## config.mk

```make
export PLATFORM = asap7
export DESIGN_NAME = mem_access_unit
export DESIGN_NICKNAME = d
export VERILOG_FILES = /design/src/rtl/mem_access_unit_pkg.sv /design/src/rtl/mem_access_unit.sv
export SDC_FILE = /design/constraint.sdc
export NUM_CORES = 1
export LEC_CHECK = 0
export BUFFER_PORTS_ARGS = -buffer_cell BUFx2_ASAP7_75t_R
export CAP_MARGIN = 20
export CORE_MARGIN = 0.5
export CORE_UTILIZATION = 56
export CORNER = BC
export DETAILED_ROUTE_END_ITERATION = 16
export PLACE_DENSITY_LB_ADDON = 0.25
export SETUP_SLACK_MARGIN = 30.0
export SLEW_MARGIN = 15
export SYNTH_ARGS = -nofsm -noshare
export SYNTH_HDL_FRONTEND = slang
export SYNTH_SLANG_ARGS = --single-unit
export TNS_END_PERCENT = 30
```

## constraint.sdc

```tcl
# times in ps, capacitances in fF
create_clock -name clk -period 419 [get_ports clk]
set_input_delay 20.95 -clock clk [delete_from_list [all_inputs] [get_ports clk]]
set_output_delay 20.95 -clock clk [all_outputs]
set_load 3 [all_outputs]
```

## src/rtl/mem_access_unit_pkg.sv

```systemverilog
// Shared definitions for the memory access unit: default geometry and FSM encoding.
package mem_access_unit_pkg;

  localparam int DEPTH_DEFAULT = 50;
  localparam int AW_DEFAULT    = 6;
  localparam int DW_DEFAULT    = 8;

  // The error counter stops here instead of wrapping back to zero.
  localparam logic [7:0] ERR_COUNT_MAX = 8'hFF;

  typedef enum logic [1:0] {
    IDLE    = 2'd0,
    ACCESS  = 2'd1,
    CAPTURE = 2'd2,
    RESP    = 2'd3
  } state_t;

endpackage

```

## src/rtl/mem_access_unit.sv

```systemverilog
// Memory access unit: takes one load/store request at a time from the core,
// drives a single-cycle strobe to a registered data memory and returns one
// response. Out-of-range addresses never reach the memory and are counted.
module mem_access_unit
  import mem_access_unit_pkg::*;
#(
  parameter int DEPTH = DEPTH_DEFAULT,
  parameter int AW    = AW_DEFAULT,
  parameter int DW    = DW_DEFAULT
) (
  input  logic          clk,
  input  logic          rst_n,
  input  logic          req_valid,
  output logic          req_ready,
  input  logic          req_write,
  input  logic [AW-1:0] req_addr,
  input  logic [DW-1:0] req_wdata,
  output logic          resp_valid,
  input  logic          resp_ready,
  output logic [DW-1:0] resp_rdata,
  output logic          resp_err,
  output logic          mem_write,
  output logic          mem_read,
  output logic [AW-1:0] mem_address,
  output logic [DW-1:0] mem_data_in,
  input  logic [DW-1:0] mem_data_out,
  output logic [7:0]    err_count
);

  // One extra bit so a DEPTH equal to 2^AW still compares correctly.
  localparam logic [AW:0] DEPTH_LIMIT = (AW+1)'(DEPTH);

  state_t state;
  logic   write_q;
  logic   addr_err;

  // Range check of the incoming address; only consulted on the accept edge.
  always_comb begin
    addr_err = ({1'b0, req_addr} >= DEPTH_LIMIT);
  end

  // Sequencer with every output registered. mem_address and mem_data_in double
  // as the latched request so they are already stable when the strobe rises.
  always_ff @(posedge clk or negedge rst_n) begin
    if (!rst_n) begin
      state       <= IDLE;
      write_q     <= 1'b0;
      req_ready   <= 1'b1;
      resp_valid  <= 1'b0;
      resp_rdata  <= '0;
      resp_err    <= 1'b0;
      mem_write   <= 1'b0;
      mem_read    <= 1'b0;
      mem_address <= '0;
      mem_data_in <= '0;
      err_count   <= '0;
    end else begin
      case (state)
        IDLE: begin
          if (req_valid && req_ready) begin
            req_ready   <= 1'b0;
            write_q     <= req_write;
            mem_address <= req_addr;
            mem_data_in <= req_wdata;
            if (addr_err) begin
              state      <= RESP;
              resp_valid <= 1'b1;
              resp_err   <= 1'b1;
              resp_rdata <= '0;
            end else begin
              state     <= ACCESS;
              mem_write <= req_write;
              mem_read  <= !req_write;
            end
          end
        end

        ACCESS: begin
          mem_write <= 1'b0;
          mem_read  <= 1'b0;
          if (write_q) begin
            state      <= RESP;
            resp_valid <= 1'b1;
            resp_err   <= 1'b0;
            resp_rdata <= '0;
          end else begin
            state <= CAPTURE;
          end
        end

        CAPTURE: begin
          state      <= RESP;
          resp_valid <= 1'b1;
          resp_err   <= 1'b0;
          resp_rdata <= mem_data_out;
        end

        RESP: begin
          if (resp_ready) begin
            state      <= IDLE;
            req_ready  <= 1'b1;
            resp_valid <= 1'b0;
            resp_err   <= 1'b0;
            resp_rdata <= '0;
            if (resp_err && (err_count != ERR_COUNT_MAX)) begin
              err_count <= err_count + 8'd1;
            end
          end
        end

        default: begin
          state      <= IDLE;
          req_ready  <= 1'b1;
          resp_valid <= 1'b0;
          mem_write  <= 1'b0;
          mem_read   <= 1'b0;
        end
      endcase
    end
  end

endmodule

```

# Word level (Yosys, flattened, before mapping)
# Cells that the tools add are included.
# op_classes
n_addsub	1
mul	0
n_div	0
n_lt_le_gt_ge	1
eq_ne	9
shift	0
n_mux	26
bitwise	0
reduce_logical	12
# ops
operator	count
two-way mux 8 bit	4
one-hot mux 8 bit (4 select lines)	1
two-way mux 1 bit	12
inequality test 2 bit, second input constant	5
AND reduction 3 bit	3
adder 8 x 1 -> 8 bit, second input constant	1
inequality test 8 bit, second input constant	1
one-hot mux 1 bit (4 select lines)	2
one-hot mux 2 bit (4 select lines)	1
greater-or-equal comparator 6 bit, second input constant	1
two-way mux 2 bit	3
one-hot mux 1 bit (2 select lines)	3
equality test 2 bit, second input constant	2
AND reduction 2 bit	2
AND reduction 4 bit	1
nonzero test 2 bit	2
equality test 2 x 1 -> 1 bit, second input constant	1
logical AND 1 bit	2
zero test 2 bit	1
zero test 1 bit	1
# word_totals
ff_bits	38
latch_bits	0
mem_bits_rw	0
romBits	0
output_inout_bits	35
word_cells	60
memories	0

# Depth between registers and ports, before layout
# Gate-level depths: netlist of run 1.
# logic_depth
word_depth	4
ltp_mapped	5
ltp_nobuf	4

# Least setup slack after synthesis of run 1
# No wires, ideal clock.
# synth_timing
path_type	register to register
start	reg err_count[2]
end	reg err_count[7]
arrival_ps	156.3
t_required_ps	403.7
path_slack_ps	247.4
stages_incl_launch_ff	5
synth_period_minus_slack_ps	171.6
cell_sequence	DFFASRHQNx1 -> OR3x1 -> OR4x1 -> OR5x1 -> NAND2x1
# synth_via
elab_chain_cells	3
# synth_lines
element	line	text
from (decl)	mem_access_unit.sv:27	output logic [7:0] err_count
from (signal assigned)	mem_access_unit.sv:106	err_count <= err_count + 8'd1;
branches (longest 3 deep; another with adder 8 x 1 -> 8 bit)	n/a	
# Parallel ways; which one is timed is not known.
# A chain may end at the register's enable or synchronous reset.

# Final worst setup path of run 1
# layout_timing
start	reg state[0]
end	reg mem_address[0]
# layout_via
elab_chain_cells	2
# layout_lines
element	line	text
from (decl)	mem_access_unit.sv:33	state_t state;
from (signal assigned)	mem_access_unit.sv:46	state <= IDLE;
from (signal assigned)	mem_access_unit.sv:66	state <= RESP;
from (signal assigned)	mem_access_unit.sv:71	state <= ACCESS;
zero test 2 bit	mem_access_unit.sv:58	case (state)
AND reduction 2 bit (no source line)	n/a	
to (signal assigned)	mem_access_unit.sv:63	mem_address <= req_addr;
to (decl)	mem_access_unit.sv:24	output logic [AW-1:0] mem_address,
# Every way passes these cells.

==> impl_metrics.json, run 1 <==
{
  "reg2reg_to": "mem_address[0]",
  "reg2reg_from": "state[0]",
  "powerDensity_nw_per_um2": 5840,
  "worst_setup_path_end_kind": "flip-flop",
  "max_freq_ghz": 3.97,
  "setup_slack_ps": 167,
  "seqPwrFrac_pct": 46.9,
  "timing.hold.ws_ps": 0.370,
  "cp.required_ps": 454,
  "maxSlewViolCount": 0,
  "clk_latency_ps": 38,
  "gp_congestion": 0.541,
  "layout.nets": 332,
  "synth_cells": 187,
  "finalHoldViolCount": 0,
  "dr.pass1.iters": 2,
  "most-common-layout-cells": "88 x BUFx2, 40 x INVx1, 38 x DFFASRHQNx1, 38 x TIEHIx1, 20 x NOR2x1",
  "initial_core_util_pct": 58.3,
  "area_growth_pct": 34.3,
  "diodes": 0,
  "detail_route.iter0.violations": 25,
  "rows": 25,
  "die_h_um": 7.94,
  "viasPerCell": 5.84,
  "rsz0062_at_grt": "false",
  "worstRegToRegCells": 3,
  "post_dp_cell_area_sq_um": 33.7,
  "worst-path-max-fanout": 31,
  "tritoncts": "built",
  "pin_count": 62,
  "dp_slack_ps": 176,
  "r2r_setup_slack_ps": 167,
  "cts_resized": 0,
  "numCtsBuffers": 5,
  "wl_m3_um": 243,
  "skew_ps": 3.64,
  "dr_wl_m4_um": 53,
  "ys_ff_latch": 38,
  "p_clk_share_pct": 43.2,
  "ir_worst_vdd_mv": 1.70,
  "cts_setup_buffers": 0,
  "htreeDepth": 2,
  "fillCellCount": 226,
  "routedWlPerCell_um": 1.35,
  "syn_area_sq_um": 27.0,
  "io_buffers": 61,
  "dieArea_sq_um": 63.0,
  "die_x_um": 7.94,
  "setup_viol": 0,
  "cp-endpoint": "mem_address[0]",
  "status": "finished clean",
  "power_leakage_nw": 19.3,
  "dp_hpwl_um": 344,
  "grt-ovfl-total": 0,
  "crit_arrival_ps": 287,
  "drc_errors": 0,
  "yosysSeqAreaShare_pct": 53.4,
  "drt_wl_total_um": 480,
  "final_core_util_pct": 78.2,
  "synth.distinct_cells": 29,
  "switching_share_pct": 26.6,
  "period_share_pct": 60.1,
  "grt_pass1_wl_um": 774,
  "num_vias": 2080,
  "tightest_slew_ps": 194,
  "coreArea_sq_um": 46.3,
  "wl_m2_um": 155,
  "drv_cap": 0,
  "maxSlewHeadroom_pct": 39.3,
  "drive_gt1_share_pct": 34.6,
  "p_int_mw": 0.155,
  "crit_start": "state[0]",
  "clockRootBuffer": "BUFx2",
  "final_cells": 356,
  "pwr-share-comb_pct": 10.0,
  "finalPower_mw": 0.212,
  "antenna_left": 0,
  "path_clk_slew_ps": 23,
  "grt_max_degree": 39,
  "placedCellCount": 326,
  "yosysWarnings": 1,
  "finalInstanceArea_sq_um": 36.2,
  "grt_usage_pct": 9.97,
  "hp-class": "input pin to asynchronous set/reset pin",
  "clk_path_buf_depth": 2,
  "cts_hold_buffers": 22,
  "fin_crit_ps": 252,
  "p_sw_mw": 0.0563,
  "synth.avg_cell_area_sq_um": 0.144,
  "cts_sinks": 38,
  "setup_tns_ps": 0,
  "worst-setup-path-type": "flip-flop to flip-flop",
  "grt_pass1_vias": 2010,
  "final_common_cell": "BUFx2",
  "cp-start-kind": "flip-flop"
}
synthesized netlist by cell type:
library cell	n	area share [%]
NOR3x1	1	0.59
OAI21x1	2	0.86
AOI21x1	5	2.2
AND5x1	1	0.43
OR5x1	1	0.43
BUFx2	7	1.9
OR4x1	4	1.5
XNOR2x1	1	0.65
BUFx6f	1	0.54
BUFx4f	1	0.43
AO32x1	8	3.5
NOR2x1	20	6.5
XNOR2x2	1	0.59
AO221x1	1	0.54
AND3x1	3	0.97
AO21x1	19	6.2
OR2x2	1	0.32
OR3x1	9	2.9
OA22x2	1	0.54
AOI211x1	2	1.3
INVx1	40	6.5
TIEHIx1	1	0.16
OA21x2	8	3.0
OA31x2	1	0.81
AND2x2	2	0.65
AND4x1	3	1.1
NAND2x1	4	1.3
INVx2	1	0.22
DFFASRHQNx1	38	53
registers in the layout, indices dropped and copies added (netlist names):
name and flops:
mem_address 6, state 2, mem_read 1, resp_rdata 8, resp_err 1, req_ready 1, mem_write 1, mem_data_in 8
resp_valid 1, err_count 8, write_q 1
logic make-up after synthesis:
family | count (synthesis) | synth area share (%)
DFF | 38 | 53.4
other | 1 | 0.162
xor gates and xnor gates | 2 | 1.24
AOI/OAI and AO/OA | 47 | 18.9
buffers and inverters | 50 | 9.57
and+or+nand+nor | 49 | 16.8
critical path, cell delays in order (launching register included):
cell and delay [ps]:
DFFASRHQNx1 90, AND4x1 108, NOR2x1 21, AO21x1 20
power by group through the flow:
stage | combinational [mW] | clock [mW] | sequential (mW)
2_1_floorplan | 0.00807 | 0 | 0.102
3_3_place_gp | 0.0164 | 0 | 0.102
3_5_place_dp | 0.0164 | 0 | 0.102
4_1_cts | 0.0209 | 0.0920 | 0.0992
5_1_grt | 0.0222 | 0.0961 | 0.0993
6_report | 0.0211 | 0.0914 | 0.0992
worst min-delay path by stage:
stage                                 to  slack, ps
after detailed placement  mem_data_in[4]         36
after floorplan                req_ready         -5
final                      resp_rdata[7]        0.4
after CTS                  resp_rdata[1]          3
after global routing       resp_rdata[0]          1
after global placement    mem_data_in[2]         36
layer usage:
| layer | track usage (%) | vias up | share of wire [%] |
|---|---|---|---|
| M7 | 0 | - | 0 |
| M6 | 0 | 0 | 0 |
| M5 | 4.30 | 0 | 5.8 |
| M4 | 2.99 | 52 | 11 |
| M3 | 20.9 | 166 | 51 |
| M2 | 20.5 | 1055 | 32 |
| M1 | - | 807 | - |
final cells by class:
class | instances | area (sq um) | share of cell area, %
tap | 50 | 1.46 | 4.03
timing repair buffer | 83 | 6.05 | 16.7
multi-input combinational | 98 | 9.94 | 27.5
inverter | 41 | 1.81 | 4.99
clock buffer | 8 | 0.889 | 2.46
tie | 38 | 1.66 | 4.59
sequential | 38 | 14.4 | 39.8
(Power assumes the default switching activity.)
==> run 2: changes to the inputs <==
--- a/config.mk
+++ b/config.mk
@@ -8,7 +8,7 @@
 export BUFFER_PORTS_ARGS = -buffer_cell BUFx2_ASAP7_75t_R
 export CAP_MARGIN = 20
 export CORE_MARGIN = 0.5
-export CORE_UTILIZATION = 56
+export CORE_UTILIZATION = 52
 export CORNER = BC
 export DETAILED_ROUTE_END_ITERATION = 16
 export PLACE_DENSITY_LB_ADDON = 0.25
==> constraint.sdc (replaced) <==
# times in ps, capacitances in fF
create_clock -name clk -period 240 [get_ports clk]
set_input_delay 12 -clock clk [delete_from_list [all_inputs] [get_ports clk]]
set_output_delay 12 -clock clk [all_outputs]
set_load 3 [all_outputs]
==> run 2 against run 1 <==
  * Worst hold slack better by 1.2 ps
  * Clock power is 73% higher
  * Die area up 6.7%
  * First-iteration DRC count rose by 110%
==> impl_metrics.json, run 2 (synthesis results as in run 1) <==
{
  "drt_wl_total_um": 509,
  "skew_ps": 3.85,
  "ir_worst_vdd_mv": 3.59,
  "area_growth_pct": 42.3,
  "num_vias": 2228,
  "dr_wl_m4_um": 43,
  "drc_errors": 0,
  "numCtsBuffers": 5,
  "worst_setup_path_end_kind": "flip-flop",
  "clk_latency_ps": 39,
  "coreArea_sq_um": 50.0,
  "grt-ovfl-total": 0,
  "power_leakage_nw": 20.9,
  "maxSlewHeadroom_pct": 60.8,
  "status": "finished clean",
  "crit_family": "simple AND/OR/NAND/NOR gates",
  "drive_gt1_share_pct": 40.1,
  "setup_viol": 0,
  "cp.required_ps": 265,
  "dp_slack_ps": 53.1,
  "path_clk_slew_ps": 26,
  "dr.pass1.iters": 3,
  "worst-setup-path-type": "flip-flop to flip-flop",
  "grt_pass1_wl_um": 839,
  "period_share_pct": 80.8,
  "seqPwrFrac_pct": 46.0,
  "die_x_um": 8.20,
  "detail_route.iter0.violations": 53,
  "tightest_slew_ps": 126,
  "diodes": 0,
  "rows": 26,
  "finalInstanceArea_sq_um": 38.4,
  "cpPeakStageDelay_ps": 71,
  "viasPerCell": 5.77,
  "setup_slack_ps": 46.1,
  "finalHoldViolCount": 0,
  "setup_tns_ps": 0,
  "wl_m3_um": 270,
  "cts_sinks": 38,
  "dieArea_sq_um": 67.3,
  "routedWlPerCell_um": 1.32,
  "grt_pass1_vias": 2103,
  "antenna_left": 0,
  "pin_count": 62,
  "max_freq_ghz": 5.16,
  "grt_max_degree": 39,
  "dp_hpwl_um": 338,
  "finalPower_mw": 0.376,
  "grt_usage_pct": 9.72,
  "pwr-share-comb_pct": 12.1,
  "drv_cap": 0,
  "layout.nets": 360,
  "p_sw_mw": 0.102,
  "tritoncts": "built",
  "fin_crit_ps": 194,
  "cp-start-kind": "flip-flop",
  "cts_setup_buffers": 0,
  "most-common-layout-cells": "114 x BUFx2, 40 x INVx1, 38 x DFFASRHQNx1, 38 x TIEHIx1, 20 x NOR2x1",
  "post_dp_cell_area_sq_um": 34.1,
  "cts_resized": 0,
  "htreeDepth": 2,
  "rsz0062_at_grt": "false",
  "initial_core_util_pct": 53.9,
  "powerDensity_nw_per_um2": 9810,
  "cp_slowest_cell": "DFFASRHQNx1",
  "crit_arrival_ps": 219,
  "die_h_um": 8.20,
  "maxSlewViolCount": 0,
  "clockRootBuffer": "BUFx2",
  "wl_m2_um": 176,
  "path_buf_inv": 0,
  "path_cells": "OR2x2 -> OR4x1 -> OR5x1 -> NAND2x1",
  "p_clk_share_pct": 41.9,
  "io_buffers": 61,
  "clk_path_buf_depth": 2,
  "gp_congestion": 0.528,
  "top_regs": "err_count x8, mem_data_in x8, resp_rdata x8",
  "switching_share_pct": 27.2,
  "hp-class": "input pin to asynchronous set/reset pin",
  "final_common_cell": "BUFx2",
  "p_int_mw": 0.274,
  "worst-path-max-fanout": 11
}
run 2: cell count changes in the layout (fill, tap and decap cells not counted):
cell,before,now
BUFx6f,0,1
BUFx2,88,114
BUFx8,3,1
BUFx12,0,1
BUFx3,0,2
run 2: cell type report:
cell class | instances | area (sq um)
flip-flops and latches | 38 | 14.4
clock buffers | 8 | 0.846
tie cells | 38 | 1.66
well taps | 52 | 1.52
fillers | 263 | 11.7
inverters | 41 | 1.81
repair buffers | 111 | 8.19
multi-input cells | 98 | 9.94
run 2: power by group through the flow:
stage	Sequential (mW)	Combinational [mW]	Clock [mW]
finish	0.173	0.0456	0.158
global route	0.173	0.0480	0.165
CTS	0.173	0.0450	0.159
detailed placement	0.179	0.0286	0
global placement	0.179	0.0285	0
floorplan	0.177	0.0141	0
run 2: through the flow:
| step | instances | hold slack (ps) | utilization [%] |
|---|---|---|---|
| 2_1_floorplan | 224 | -13.8 | - |
| 3_3_place_gp | 331 | 26.7 | 68.2 |
| 3_5_place_dp | 331 | 26.9 | 68.2 |
| 4_1_cts | 386 | 4.20 | 76.7 |
| 5_1_grt | 386 | 3.25 | 76.7 |
| 6_report | 386 | 1.58 | 76.7 |
run 2: worst paths after layout:
path	from	endpoint	slack (ps)	depth (start not counted)
setup / recovery	state[1]	err_count[7]	46	4
hold / removal	rst_n	resp_rdata[3]	2	2
setup reg to reg	state[1]	err_count[7]	46	4
hold reg to reg	resp_rdata[0]	resp_rdata[0]	42	1
max in group asynchronous	rst_n	req_ready	181	2
min in group clk	req_addr[0]	mem_address[0]	7	4
run 2: layer usage:
layer / up-vias / GRT usage, % / part of all wire, %
M6: 0 / 0 / 0
M5: 0 / 2.77 / 3.7
M4: 44 / 3.45 / 8.4
M7: - / 0 / 0
M3: 129 / 20.3 / 53
M2: 1191 / 20.9 / 35
M1: 864 / - / -
run 2: timing repair:
item                                    4_1_cts  5_1_grt
hold buffers                                 47        0
endpoints found under the setup margin        0        0
endpoints found under the hold margin        62        0
